==> src/rtl/calc2_top_core.sv <==
// calc2_top_core: four request ports with a two-cycle command/operand protocol.
// Each port has a pending-request queue. One add/sub unit and one shift unit are
// shared between the ports and arbitrated round-robin. Invalid commands bypass the
// units. Results pass through one result register and one output register.
module calc2_top_core #(
  parameter int unsigned QDEPTH = 4
) (
  input  logic        c_clk,
  input  logic        reset,
  input  logic [3:0]  req1_cmd_in,
  input  logic [31:0] req1_data_in,
  input  logic [1:0]  req1_tag_in,
  input  logic [3:0]  req2_cmd_in,
  input  logic [31:0] req2_data_in,
  input  logic [1:0]  req2_tag_in,
  input  logic [3:0]  req3_cmd_in,
  input  logic [31:0] req3_data_in,
  input  logic [1:0]  req3_tag_in,
  input  logic [3:0]  req4_cmd_in,
  input  logic [31:0] req4_data_in,
  input  logic [1:0]  req4_tag_in,
  output logic [1:0]  out_resp1,
  output logic [31:0] out_data1,
  output logic [1:0]  out_tag1,
  output logic [1:0]  out_resp2,
  output logic [31:0] out_data2,
  output logic [1:0]  out_tag2,
  output logic [1:0]  out_resp3,
  output logic [31:0] out_data3,
  output logic [1:0]  out_tag3,
  output logic [1:0]  out_resp4,
  output logic [31:0] out_data4,
  output logic [1:0]  out_tag4
);

  localparam int unsigned PW = (QDEPTH > 1) ? $clog2(QDEPTH) : 1;
  localparam int unsigned CW = $clog2(QDEPTH + 1);

  localparam logic [3:0] CMD_ADD = 4'd1;
  localparam logic [3:0] CMD_SUB = 4'd2;
  localparam logic [3:0] CMD_SHL = 4'd5;
  localparam logic [3:0] CMD_SHR = 4'd6;

  localparam logic [1:0] RESP_OK  = 2'd1;
  localparam logic [1:0] RESP_OVF = 2'd2;
  localparam logic [1:0] RESP_BAD = 2'd3;

  typedef struct packed {
    logic [3:0]  cmd;
    logic [31:0] op1;
    logic [31:0] op2;
    logic [1:0]  tag;
  } req_t;

  typedef enum logic [1:0] {
    UNIT_ADDSUB,
    UNIT_SHIFT,
    UNIT_NONE
  } unit_t;

  typedef enum logic {
    CAP_CMD,
    CAP_OP2
  } cap_t;

  function automatic unit_t unit_of(input logic [3:0] cmd);
    unit_t u;
    u = UNIT_NONE;
    case (cmd)
      CMD_ADD, CMD_SUB: u = UNIT_ADDSUB;
      CMD_SHL, CMD_SHR: u = UNIT_SHIFT;
      default:          u = UNIT_NONE;
    endcase
    return u;
  endfunction

  // Returns {resp, data}; data is forced to zero on every non-success response.
  function automatic logic [33:0] execute(input req_t r);
    logic [32:0] sum;
    logic [33:0] res;
    sum = {1'b0, r.op1} + {1'b0, r.op2};
    res = {RESP_BAD, 32'd0};
    case (r.cmd)
      CMD_ADD: res = sum[32] ? {RESP_OVF, 32'd0} : {RESP_OK, sum[31:0]};
      CMD_SUB: res = (r.op2 > r.op1) ? {RESP_OVF, 32'd0} : {RESP_OK, r.op1 - r.op2};
      CMD_SHL: res = {RESP_OK, r.op1 << r.op2[4:0]};
      CMD_SHR: res = {RESP_OK, r.op1 >> r.op2[4:0]};
      default: res = {RESP_BAD, 32'd0};
    endcase
    return res;
  endfunction

  function automatic logic [PW-1:0] ptr_inc(input logic [PW-1:0] v);
    return (v == PW'(QDEPTH - 1)) ? '0 : v + PW'(1);
  endfunction

  logic [3:0]  cmd_in  [4];
  logic [31:0] data_in [4];
  logic [1:0]  tag_in  [4];

  logic [3:0]  has_head;
  req_t        head [4];
  logic [3:0]  pop;

  logic [1:0]  o_resp_a [4];
  logic [31:0] o_data_a [4];
  logic [1:0]  o_tag_a  [4];

  logic [1:0]  rr_as, rr_as_nx;
  logic [1:0]  rr_sh, rr_sh_nx;

  // Gather the named ports into indexable arrays.
  always_comb begin
    cmd_in[0]  = req1_cmd_in;  data_in[0] = req1_data_in; tag_in[0] = req1_tag_in;
    cmd_in[1]  = req2_cmd_in;  data_in[1] = req2_data_in; tag_in[1] = req2_tag_in;
    cmd_in[2]  = req3_cmd_in;  data_in[2] = req3_data_in; tag_in[2] = req3_tag_in;
    cmd_in[3]  = req4_cmd_in;  data_in[3] = req4_data_in; tag_in[3] = req4_tag_in;
  end

  // Drive the named output ports from the per-port output registers.
  always_comb begin
    out_resp1 = o_resp_a[0]; out_data1 = o_data_a[0]; out_tag1 = o_tag_a[0];
    out_resp2 = o_resp_a[1]; out_data2 = o_data_a[1]; out_tag2 = o_tag_a[1];
    out_resp3 = o_resp_a[2]; out_data3 = o_data_a[2]; out_tag3 = o_tag_a[2];
    out_resp4 = o_resp_a[3]; out_data4 = o_data_a[3]; out_tag4 = o_tag_a[3];
  end

  for (genvar p = 0; p < 4; p++) begin : g_port
    cap_t            st, st_nx;
    logic            wr_en;
    logic [3:0]      h_cmd;
    logic [31:0]     h_op1;
    logic [1:0]      h_tag;
    req_t            mem [QDEPTH];
    logic [PW-1:0]   wptr, rptr;
    logic [CW-1:0]   cnt;
    logic [1:0]      res_resp, res_tag;
    logic [31:0]     res_data;
    logic [1:0]      o_resp, o_tag;
    logic [31:0]     o_data;

    // Capture state register: command cycle vs operand-2 cycle.
    always_ff @(posedge c_clk or negedge reset) begin
      if (!reset) st <= CAP_CMD;
      else        st <= st_nx;
    end

    // Next capture state; the operand-2 cycle completes the request and writes
    // it unless the queue is already full, in which case it is dropped.
    always_comb begin
      st_nx = st;
      wr_en = 1'b0;
      unique case (st)
        CAP_CMD: if (cmd_in[p] != 4'd0) st_nx = CAP_OP2;
        CAP_OP2: begin
          st_nx = CAP_CMD;
          wr_en = (cnt != CW'(QDEPTH));
        end
      endcase
    end

    // Hold command, operand 1 and tag until operand 2 arrives.
    always_ff @(posedge c_clk or negedge reset) begin
      if (!reset) begin
        h_cmd <= '0;
        h_op1 <= '0;
        h_tag <= '0;
      end else if (st == CAP_CMD && cmd_in[p] != 4'd0) begin
        h_cmd <= cmd_in[p];
        h_op1 <= data_in[p];
        h_tag <= tag_in[p];
      end
    end

    // Queue storage; contents are meaningless once pointers/count are reset.
    always_ff @(posedge c_clk) begin
      if (wr_en) mem[wptr] <= {h_cmd, h_op1, data_in[p], h_tag};
    end

    // Queue pointers and occupancy.
    always_ff @(posedge c_clk or negedge reset) begin
      if (!reset) begin
        wptr <= '0;
        rptr <= '0;
        cnt  <= '0;
      end else begin
        if (wr_en)  wptr <= ptr_inc(wptr);
        if (pop[p]) rptr <= ptr_inc(rptr);
        case ({wr_en, pop[p]})
          2'b10:   cnt <= cnt + CW'(1);
          2'b01:   cnt <= cnt - CW'(1);
          default: cnt <= cnt;
        endcase
      end
    end

    assign has_head[p] = (cnt != '0);
    assign head[p]     = mem[rptr];

    // Result register: computed in the cycle the head is granted and popped.
    always_ff @(posedge c_clk or negedge reset) begin
      if (!reset) begin
        res_resp <= '0;
        res_data <= '0;
        res_tag  <= '0;
      end else if (pop[p]) begin
        {res_resp, res_data} <= execute(head[p]);
        res_tag              <= head[p].tag;
      end else begin
        res_resp <= '0;
        res_data <= '0;
        res_tag  <= '0;
      end
    end

    // Output register: presents each result for exactly one cycle.
    always_ff @(posedge c_clk or negedge reset) begin
      if (!reset) begin
        o_resp <= '0;
        o_data <= '0;
        o_tag  <= '0;
      end else begin
        o_resp <= res_resp;
        o_data <= res_data;
        o_tag  <= res_tag;
      end
    end

    assign o_resp_a[p] = o_resp;
    assign o_data_a[p] = o_data;
    assign o_tag_a[p]  = o_tag;
  end

  // Dispatch: invalid heads always pop; each unit grants the first candidate
  // at or after its pointer, and the pointer moves to the port after the grant.
  always_comb begin
    logic [1:0] idx;
    logic       as_found;
    logic       sh_found;
    idx      = '0;
    as_found = 1'b0;
    sh_found = 1'b0;
    pop      = '0;
    rr_as_nx = rr_as;
    rr_sh_nx = rr_sh;
    for (int unsigned i = 0; i < 4; i++) begin
      idx = 2'(i);
      if (has_head[idx] && unit_of(head[idx].cmd) == UNIT_NONE) pop[idx] = 1'b1;
    end
    for (int unsigned i = 0; i < 4; i++) begin
      idx = rr_as + 2'(i);
      if (!as_found && has_head[idx] && unit_of(head[idx].cmd) == UNIT_ADDSUB) begin
        pop[idx] = 1'b1;
        as_found = 1'b1;
        rr_as_nx = idx + 2'd1;
      end
    end
    for (int unsigned i = 0; i < 4; i++) begin
      idx = rr_sh + 2'(i);
      if (!sh_found && has_head[idx] && unit_of(head[idx].cmd) == UNIT_SHIFT) begin
        pop[idx] = 1'b1;
        sh_found = 1'b1;
        rr_sh_nx = idx + 2'd1;
      end
    end
  end

  // Round-robin pointers, starting at port 1 after reset.
  always_ff @(posedge c_clk or negedge reset) begin
    if (!reset) begin
      rr_as <= '0;
      rr_sh <= '0;
    end else begin
      rr_as <= rr_as_nx;
      rr_sh <= rr_sh_nx;
    end
  end

endmodule

==> config.mk <==
export PLATFORM = ihp-sg13g2
export DESIGN_NAME = calc2_top_core
export DESIGN_NICKNAME = d
export VERILOG_FILES = /design/src/rtl/calc2_top_core.sv
export SDC_FILE = /design/constraint.sdc
export NUM_CORES = 2
export LEC_CHECK = 0
export ABC_AREA = 0
export BUFFER_PORTS_ARGS = -buffer_cell sg13g2_buf_2
export CAP_MARGIN = 20
export CORE_UTILIZATION = 40
export CTS_CLUSTER_DIAMETER = 40
export CTS_CLUSTER_SIZE = 5
export DETAILED_ROUTE_END_ITERATION = 10
export SLEW_MARGIN = 5
export SYNTH_ARGS = -nofsm -noshare
export SYNTH_HDL_FRONTEND = slang
export SYNTH_SLANG_ARGS = --single-unit
==> constraint.sdc <==
create_clock -name c_clk -period 4.25 [get_ports c_clk]
set_input_delay 0.85 -clock c_clk [delete_from_list [all_inputs] [get_ports c_clk]]
set_output_delay 0.85 -clock c_clk [all_outputs]
set_load 0.005 [all_outputs]
* Word level (Yosys, flattened, before mapping)
Memories as Yosys holds them, arrays and structs flattened.
Index checks and enable logic that the tools add are counted.
Widths: inputs -> output; s select.
** Word-level totals
- Flip-flop bits (word level) :: 476
- Bits in latches :: 0
- Bits in writable memories :: 1120
- ROM bits :: 0
- Input port bits :: 154
- Output and inout bits :: 144
- Word-level logic and storage cells :: 454
- Memories :: 4
** Memory list
- g_port[0].mem :: depth 4, width 70, rd ports 1, clocked after Yosys merged registers in 0, wr ports 1, RTL line 134 : req_t mem [QDEPTH];
- g_port[1].mem :: depth 4, width 70, rd ports 1, clocked after Yosys merged registers in 0, wr ports 1, RTL line 134
- g_port[2].mem :: depth 4, width 70, rd ports 1, clocked after Yosys merged registers in 0, wr ports 1, RTL line 134
- g_port[3].mem :: depth 4, width 70, rd ports 1, clocked after Yosys merged registers in 0, wr ports 1, RTL line 134
** Cells by class
- $add $sub $neg :: 36
- $mul :: 0
- Divide/modulo/power cells :: 0
- $lt $le $gt $ge :: 28
- Equal/unequal tests :: 76
- Shift-type cells :: 8
- Mux-type cells :: 150
- Bitwise logic cells :: 20
- Reduce and logical (&&, ||, !) cells :: 78
** Operator list (count)
- $bmux 70 s2 :: 8
- $mux 70 :: 16
- $pmux 34 s4 :: 4
- $mux 34 :: 8
- $add 32x32->33 :: 4
- $gt 32x32->1 :: 4
- $mux 32 :: 4
- $shl 32x5->32 :: 4
- $shr 32x5->32 :: 4
- $sub 32x32->32 :: 4
- $eq 4x3->1 const B :: 24
- $eq 4x1->1 const B :: 12
- $eq 4x2->1 const B :: 12
- $mux 2 :: 24
- $pmux 2 s2 :: 12
- $reduce_or 2->1 :: 24
- $mux 1 :: 42
- $add 2x1->2 const B :: 16
- $eq 2x2->1 const B :: 16
- $mux 4 :: 8
- $or 4x4->4 :: 8
- $logic_and 1x1->1 :: 30
- $ge 3x3->1 const B :: 8
- $lt 2x3->1 const B :: 8
- 17 further kinds :: 92

* Longest topological paths before layout
- Word-level depth :: 32
- Depth in mapped cells :: 31
- Depth with buffers taken out :: 18

* Worst setup path after synthesis
Ideal clock, no wire load.
- Path type :: flip-flop to flip-flop
- From :: register g_port[2].rptr[0]
- To :: register g_port[2].res_data[10]
- Library setup time :: 127 ps
- Arrival :: 3174 ps
- Required time :: 4123 ps
- Path slack :: 949 ps
- Cell stages (with the launch flop) :: 30
- Path buffers :: 14
- Period minus slack after synthesis :: 3301 ps
- Cell sequence :: dfrbpq_1 buf_16 buf_16 buf_16 buf_8 buf_4 mux4_1 buf_2 buf_8 a221oi_1 o21ai_1 o21ai_1 buf_2 a21oi_1 o21ai_1 buf_4 a21oi_1 or4_1 buf_2 nand2b_1 a21oi_1 nor4_1 o21ai_1 buf_4 or2_1 buf_4 buf_4 buf_4 a221oi_1 a21oi_1
** On the way
- Longest elaborated chain between the ends :: 31
- Elaborated cells between the ends (all ways) :: 150
- Those cells by class :: 2 x add/sub; 1 x order compare; 41 x eq/ne; 2 x shift; 52 x mux; 8 x bitwise; 43 x reduce/logical; 1 x memory
** Ends and longest elaborated chain
- from (decl) :: RTL line 135 : logic [PW-1:0] wptr, rptr;
- from (signal assigned) :: RTL line 188 : if (pop[p]) rptr <= ptr_inc(rptr);
- $mem_v2 4x70 (*)
- $bmux 70 s2 :: RTL line 252 : if (!as_found && has_head[idx] && unit_of(head[idx].cmd) == UNIT_ADDSUB) begin
- $mux 70 (not written as such) (2 in series) :: RTL line 252
- $eq 4x3->1 (tied with other cells) :: RTL line 69 : case (cmd)
- $reduce_or 2->1 :: RTL line 69
- $pmux 2 s2 :: RTL line 69
- $logic_not 2->1 :: RTL line 252
- $logic_and 1x1->1 :: RTL line 252
- (+14 left out)
- $mux 4 :: RTL line 260 : if (!sh_found && has_head[idx] && unit_of(head[idx].cmd) == UNIT_SHIFT) begin
- $or 4x4->4 (no source line)
- $mux 4 :: RTL line 260
- $or 4x4->4 (no source line)
- $mux 4 :: RTL line 260
- $or 4x4->4 (no source line)
- $mux 4 :: RTL line 260
- $mux 32 (*) :: RTL line 206 : end else if (pop[p]) begin
- to (signal assigned) :: RTL line 207 : {res_resp, res_data} <= execute(head[p]);
- to (decl) :: RTL line 138 : logic [31:0] res_data;
Every way passes the cells marked *; elsewhere a longest branch is shown, timed or not. The select of a mux whose other input is x is not followed.
A chain may end at the register's enable or synchronous reset.

* Final worst setup path
- From :: register g_port[2].rptr[0]
- To :: register g_port[2].res_data[6]
Same word-level chain as after synthesis.

==> results.json <==
{
  "timing_hold_violations_final": 0,
  "htreeDepth": 6,
  "holdBufCountCts": 0,
  "worst_pin_slew_ns": 0.8737,
  "worst_path_largest_cell_delay_ns": 0.32,
  "slew_violations": 0,
  "cpMostUsedCell": "a21oi_1",
  "min_period_over_period_pct": 94.57,
  "most-common-layout-cells": "dfrbpq_1, mux2_1, tiehi",
  "violations": "fanout limit",
  "die_w_microns": 682.2,
  "grt-ovfl-total": 0,
  "ioPinCount": 298,
  "drtIter0Drc": 4214,
  "slew_headroom_pct": 65.16,
  "drv_fanout": 1,
  "yosys_warnings": 1,
  "end_kind": "flop",
  "yosysSeqAreaShare_pct": 46.66,
  "skew_ns": 0.02172,
  "setup-violations-final": 0,
  "numClockSinks": 1596,
  "grt_max_degree": 17,
  "syn-cell-area_sq_um": 167600,
  "nWellTaps": 0,
  "drive_gt1_share_pct": 9.258,
  "viasPerCell": 6.487,
  "max-clock-path-buffers": 4,
  "hold_path_class": "flop to flop",
  "cts_root_buf": "buf_16",
  "syn_to_final_growth_pct": 17.65,
  "vias": 68770,
  "min_period_ns": 4.019,
  "crit_slowest_cell": "mux4_1",
  "rows": 170,
  "cts_buffers": 454,
  "nets": 10590,
  "synthesis.instances": 8933,
  "clkLatencyLatePin_ns": 0.47,
  "hpwl_microns": 282000,
  "layout_commonest_cell": "dfrbpq_1",
  "remaining_drc_errors": 0,
  "metal3_length_microns": 164300,
  "cp-start-kind": "flop",
  "core-area_sq_um": 415500,
  "max_freq_mhz": 248.8,
  "min_path_cells": 0,
  "wl_metal4_microns": 12460,
  "place_congestion": 0.5451,
  "crit_type": "flop to flop",
  "critical_path_arrival_ns": 4.37,
  "num-fill-cells": 23120,
  "grt_pass1_wl_microns": 533500,
  "drt-wirelength-per-cell_microns": 33.84,
  "synth-seq-cells": 1596,
  "grt_usage_pct": 9.587,
  "grt_pass1_vias": 71270,
  "critPathRequiredTime_ns": 4.60,
  "worstRegToRegCells": 24,
  "cts_tree": "done",
  "clk_pin_slew_ns": 0.02,
  "crit_fanout": 8,
  "die_y_microns": 682.2,
  "outcome": "finished with violations",
  "dieArea_sq_um": 465400,
  "regArea_sq_um": 78190,
  "fin_area_sq_um": 197100,
  "io_buffers": 297,
  "wl_microns": 358700,
  "start_util_pct": 40.33,
  "avgSynthCellArea_sq_um": 18.76,
  "final_antenna_net_count": 0,
  "synth_cell_type_count": 41,
  "drt-metal2-wl_microns": 181600,
  "drv_cap": 0,
  "placed_area_sq_um": 174000,
  "grt_antenna_before_repair": 12,
  "dr.pass1.iters": 5,
  "path_cells": "buf_8 -> buf_1 -> buf_4 -> mux4_1 -> buf_1 -> inv_1 -> a21oi_1 -> o21ai_1 -> o21ai_1 -> buf_2 -> nand3_1 -> a21oi_1 -> o21ai_1 -> a21oi_1 -> or4_1 -> nand2b_1 -> a21oi_1 -> nor4_1 -> o21ai_1 -> or2_1 -> buf_2 -> buf_1 -> a221oi_1 -> a21oi_1",
  "multiInputGateArea_sq_um": 77160
}
-- path summary, 6_finish.rpt --
| check | from | endpoint | slack, ns |
|---|---|---|---|
| worst min-delay path | g_port[0].res_tag[0] | out_tag1[0] | 0.19 |
| min in group asynchronous | reset | g_port[1].h_op1[12] | 0.83 |
| max in group asynchronous | reset | g_port[0].h_op1[10] | 2.31 |
| worst max-delay path | g_port[2].rptr[0] | g_port[2].res_data[6] | 0.23 |
| worst min register to register | g_port[0].res_tag[0] | out_tag1[0] | 0.19 |
| worst max register to register | g_port[2].rptr[0] | g_port[2].res_data[6] | 0.23 |
-- layout make-up --
class / count / area share (%)
sequential: 1596 / 39.66
multi-input combinational: 5854 / 39.14
clock buffer: 508 / 11.21
timing repair buffer: 1210 / 4.977
tie: 1120 / 4.123
inverter: 199 / 0.5504
clock inverter: 109 / 0.3295
antenna: 4 / 0.01104
-- sequential cells by signal, summed over array words and instances (netlist names), 12 cells and up --
| signal | flops |
|---|---|
| out_data3 | 32 |
| out_data1 | 32 |
| g_port.res_data | 128 |
| g_port.mem | 1120 |
| g_port.cnt | 12 |
| out_data2 | 32 |
| g_port.h_op1 | 128 |
| g_port.h_cmd | 16 |
| out_data4 | 32 |
-- critical path: cells and delay by family, from the launching register on --
family	cells	cell delay, ns
flip-flops	1	0.30
buffers and inverters	8	1.16
AND/OR/NAND/NOR	5	0.93
multiplexers	1	0.32
AO/OA/AOI/OAI	10	1.20
-- timing repair --
| item | CTS | global route |
|---|---|---|
| setup endpoints to repair | 0 | 113 |
| setup buffers | 0 | 42 |
| resized for setup | 0 | 11 |
-- cell families (layout without fill, tap and decap cells) --
family	Yosys count	after routing	synth area share, %
xor+xnor	314	314	2.720
flops	1596	1596	46.66
simple gates	2196	2196	11.16
compound gates	1559	1559	9.310
mux	1785	1785	22.84
buf+inv	1482	2026	7.300
other cells	1	1124	0.004331
-- metal layers --
metal	global-route usage, %	part of all wire, %	up-vias
Metal4	0.1634	3.5	60
Metal5	0	0.13	-
Metal3	16.14	46	1909
Metal2	22.53	51	32220
Metal1	-	-	34580
-- metrics by stage --
stage                     util (%)  cells  hold slack, ns  setup WS [ns]   TNS, ns
final                        47.45  10600          0.1870         0.2309         0
after global routing         47.45  10600          0.1636       -0.01086  -0.01777
after CTS                    47.34  10550          0.1771        0.04684         0
after detailed placement     41.87   9937          0.1842        0.04662         0
after global placement       41.87   9937          0.1845         0.1083         0
after floorplan                  -  10050          0.1836         0.9494         0
-- synthesized netlist by cell type (all sizes together) --
library cell	number	area share (%)
a21o	70	0.53
a21oi	439	2.4
a221oi	159	1.4
a22oi	168	1.1
and2	136	0.74
and3	22	0.17
and4	2	0.017
buf	1283	6.7
dfrbpq	1596	47
inv	199	0.65
mux2	1490	16
mux4	295	6.7
nand2	510	2.2
nand2b	301	1.6
nand3	132	0.71
nand3b	23	0.17
nand4	39	0.25
nor2	527	2.3
nor2b	174	0.95
nor3	121	0.68
nor4	36	0.31
o21ai	723	3.9
or2	132	0.71
or3	36	0.27
or4	5	0.043
tiehi	1	0.0043
xnor2	216	1.9
xor2	98	0.85
Power is not shown: default switching activity piles up to over one toggle a cycle in this logic, so the estimate is an artifact.
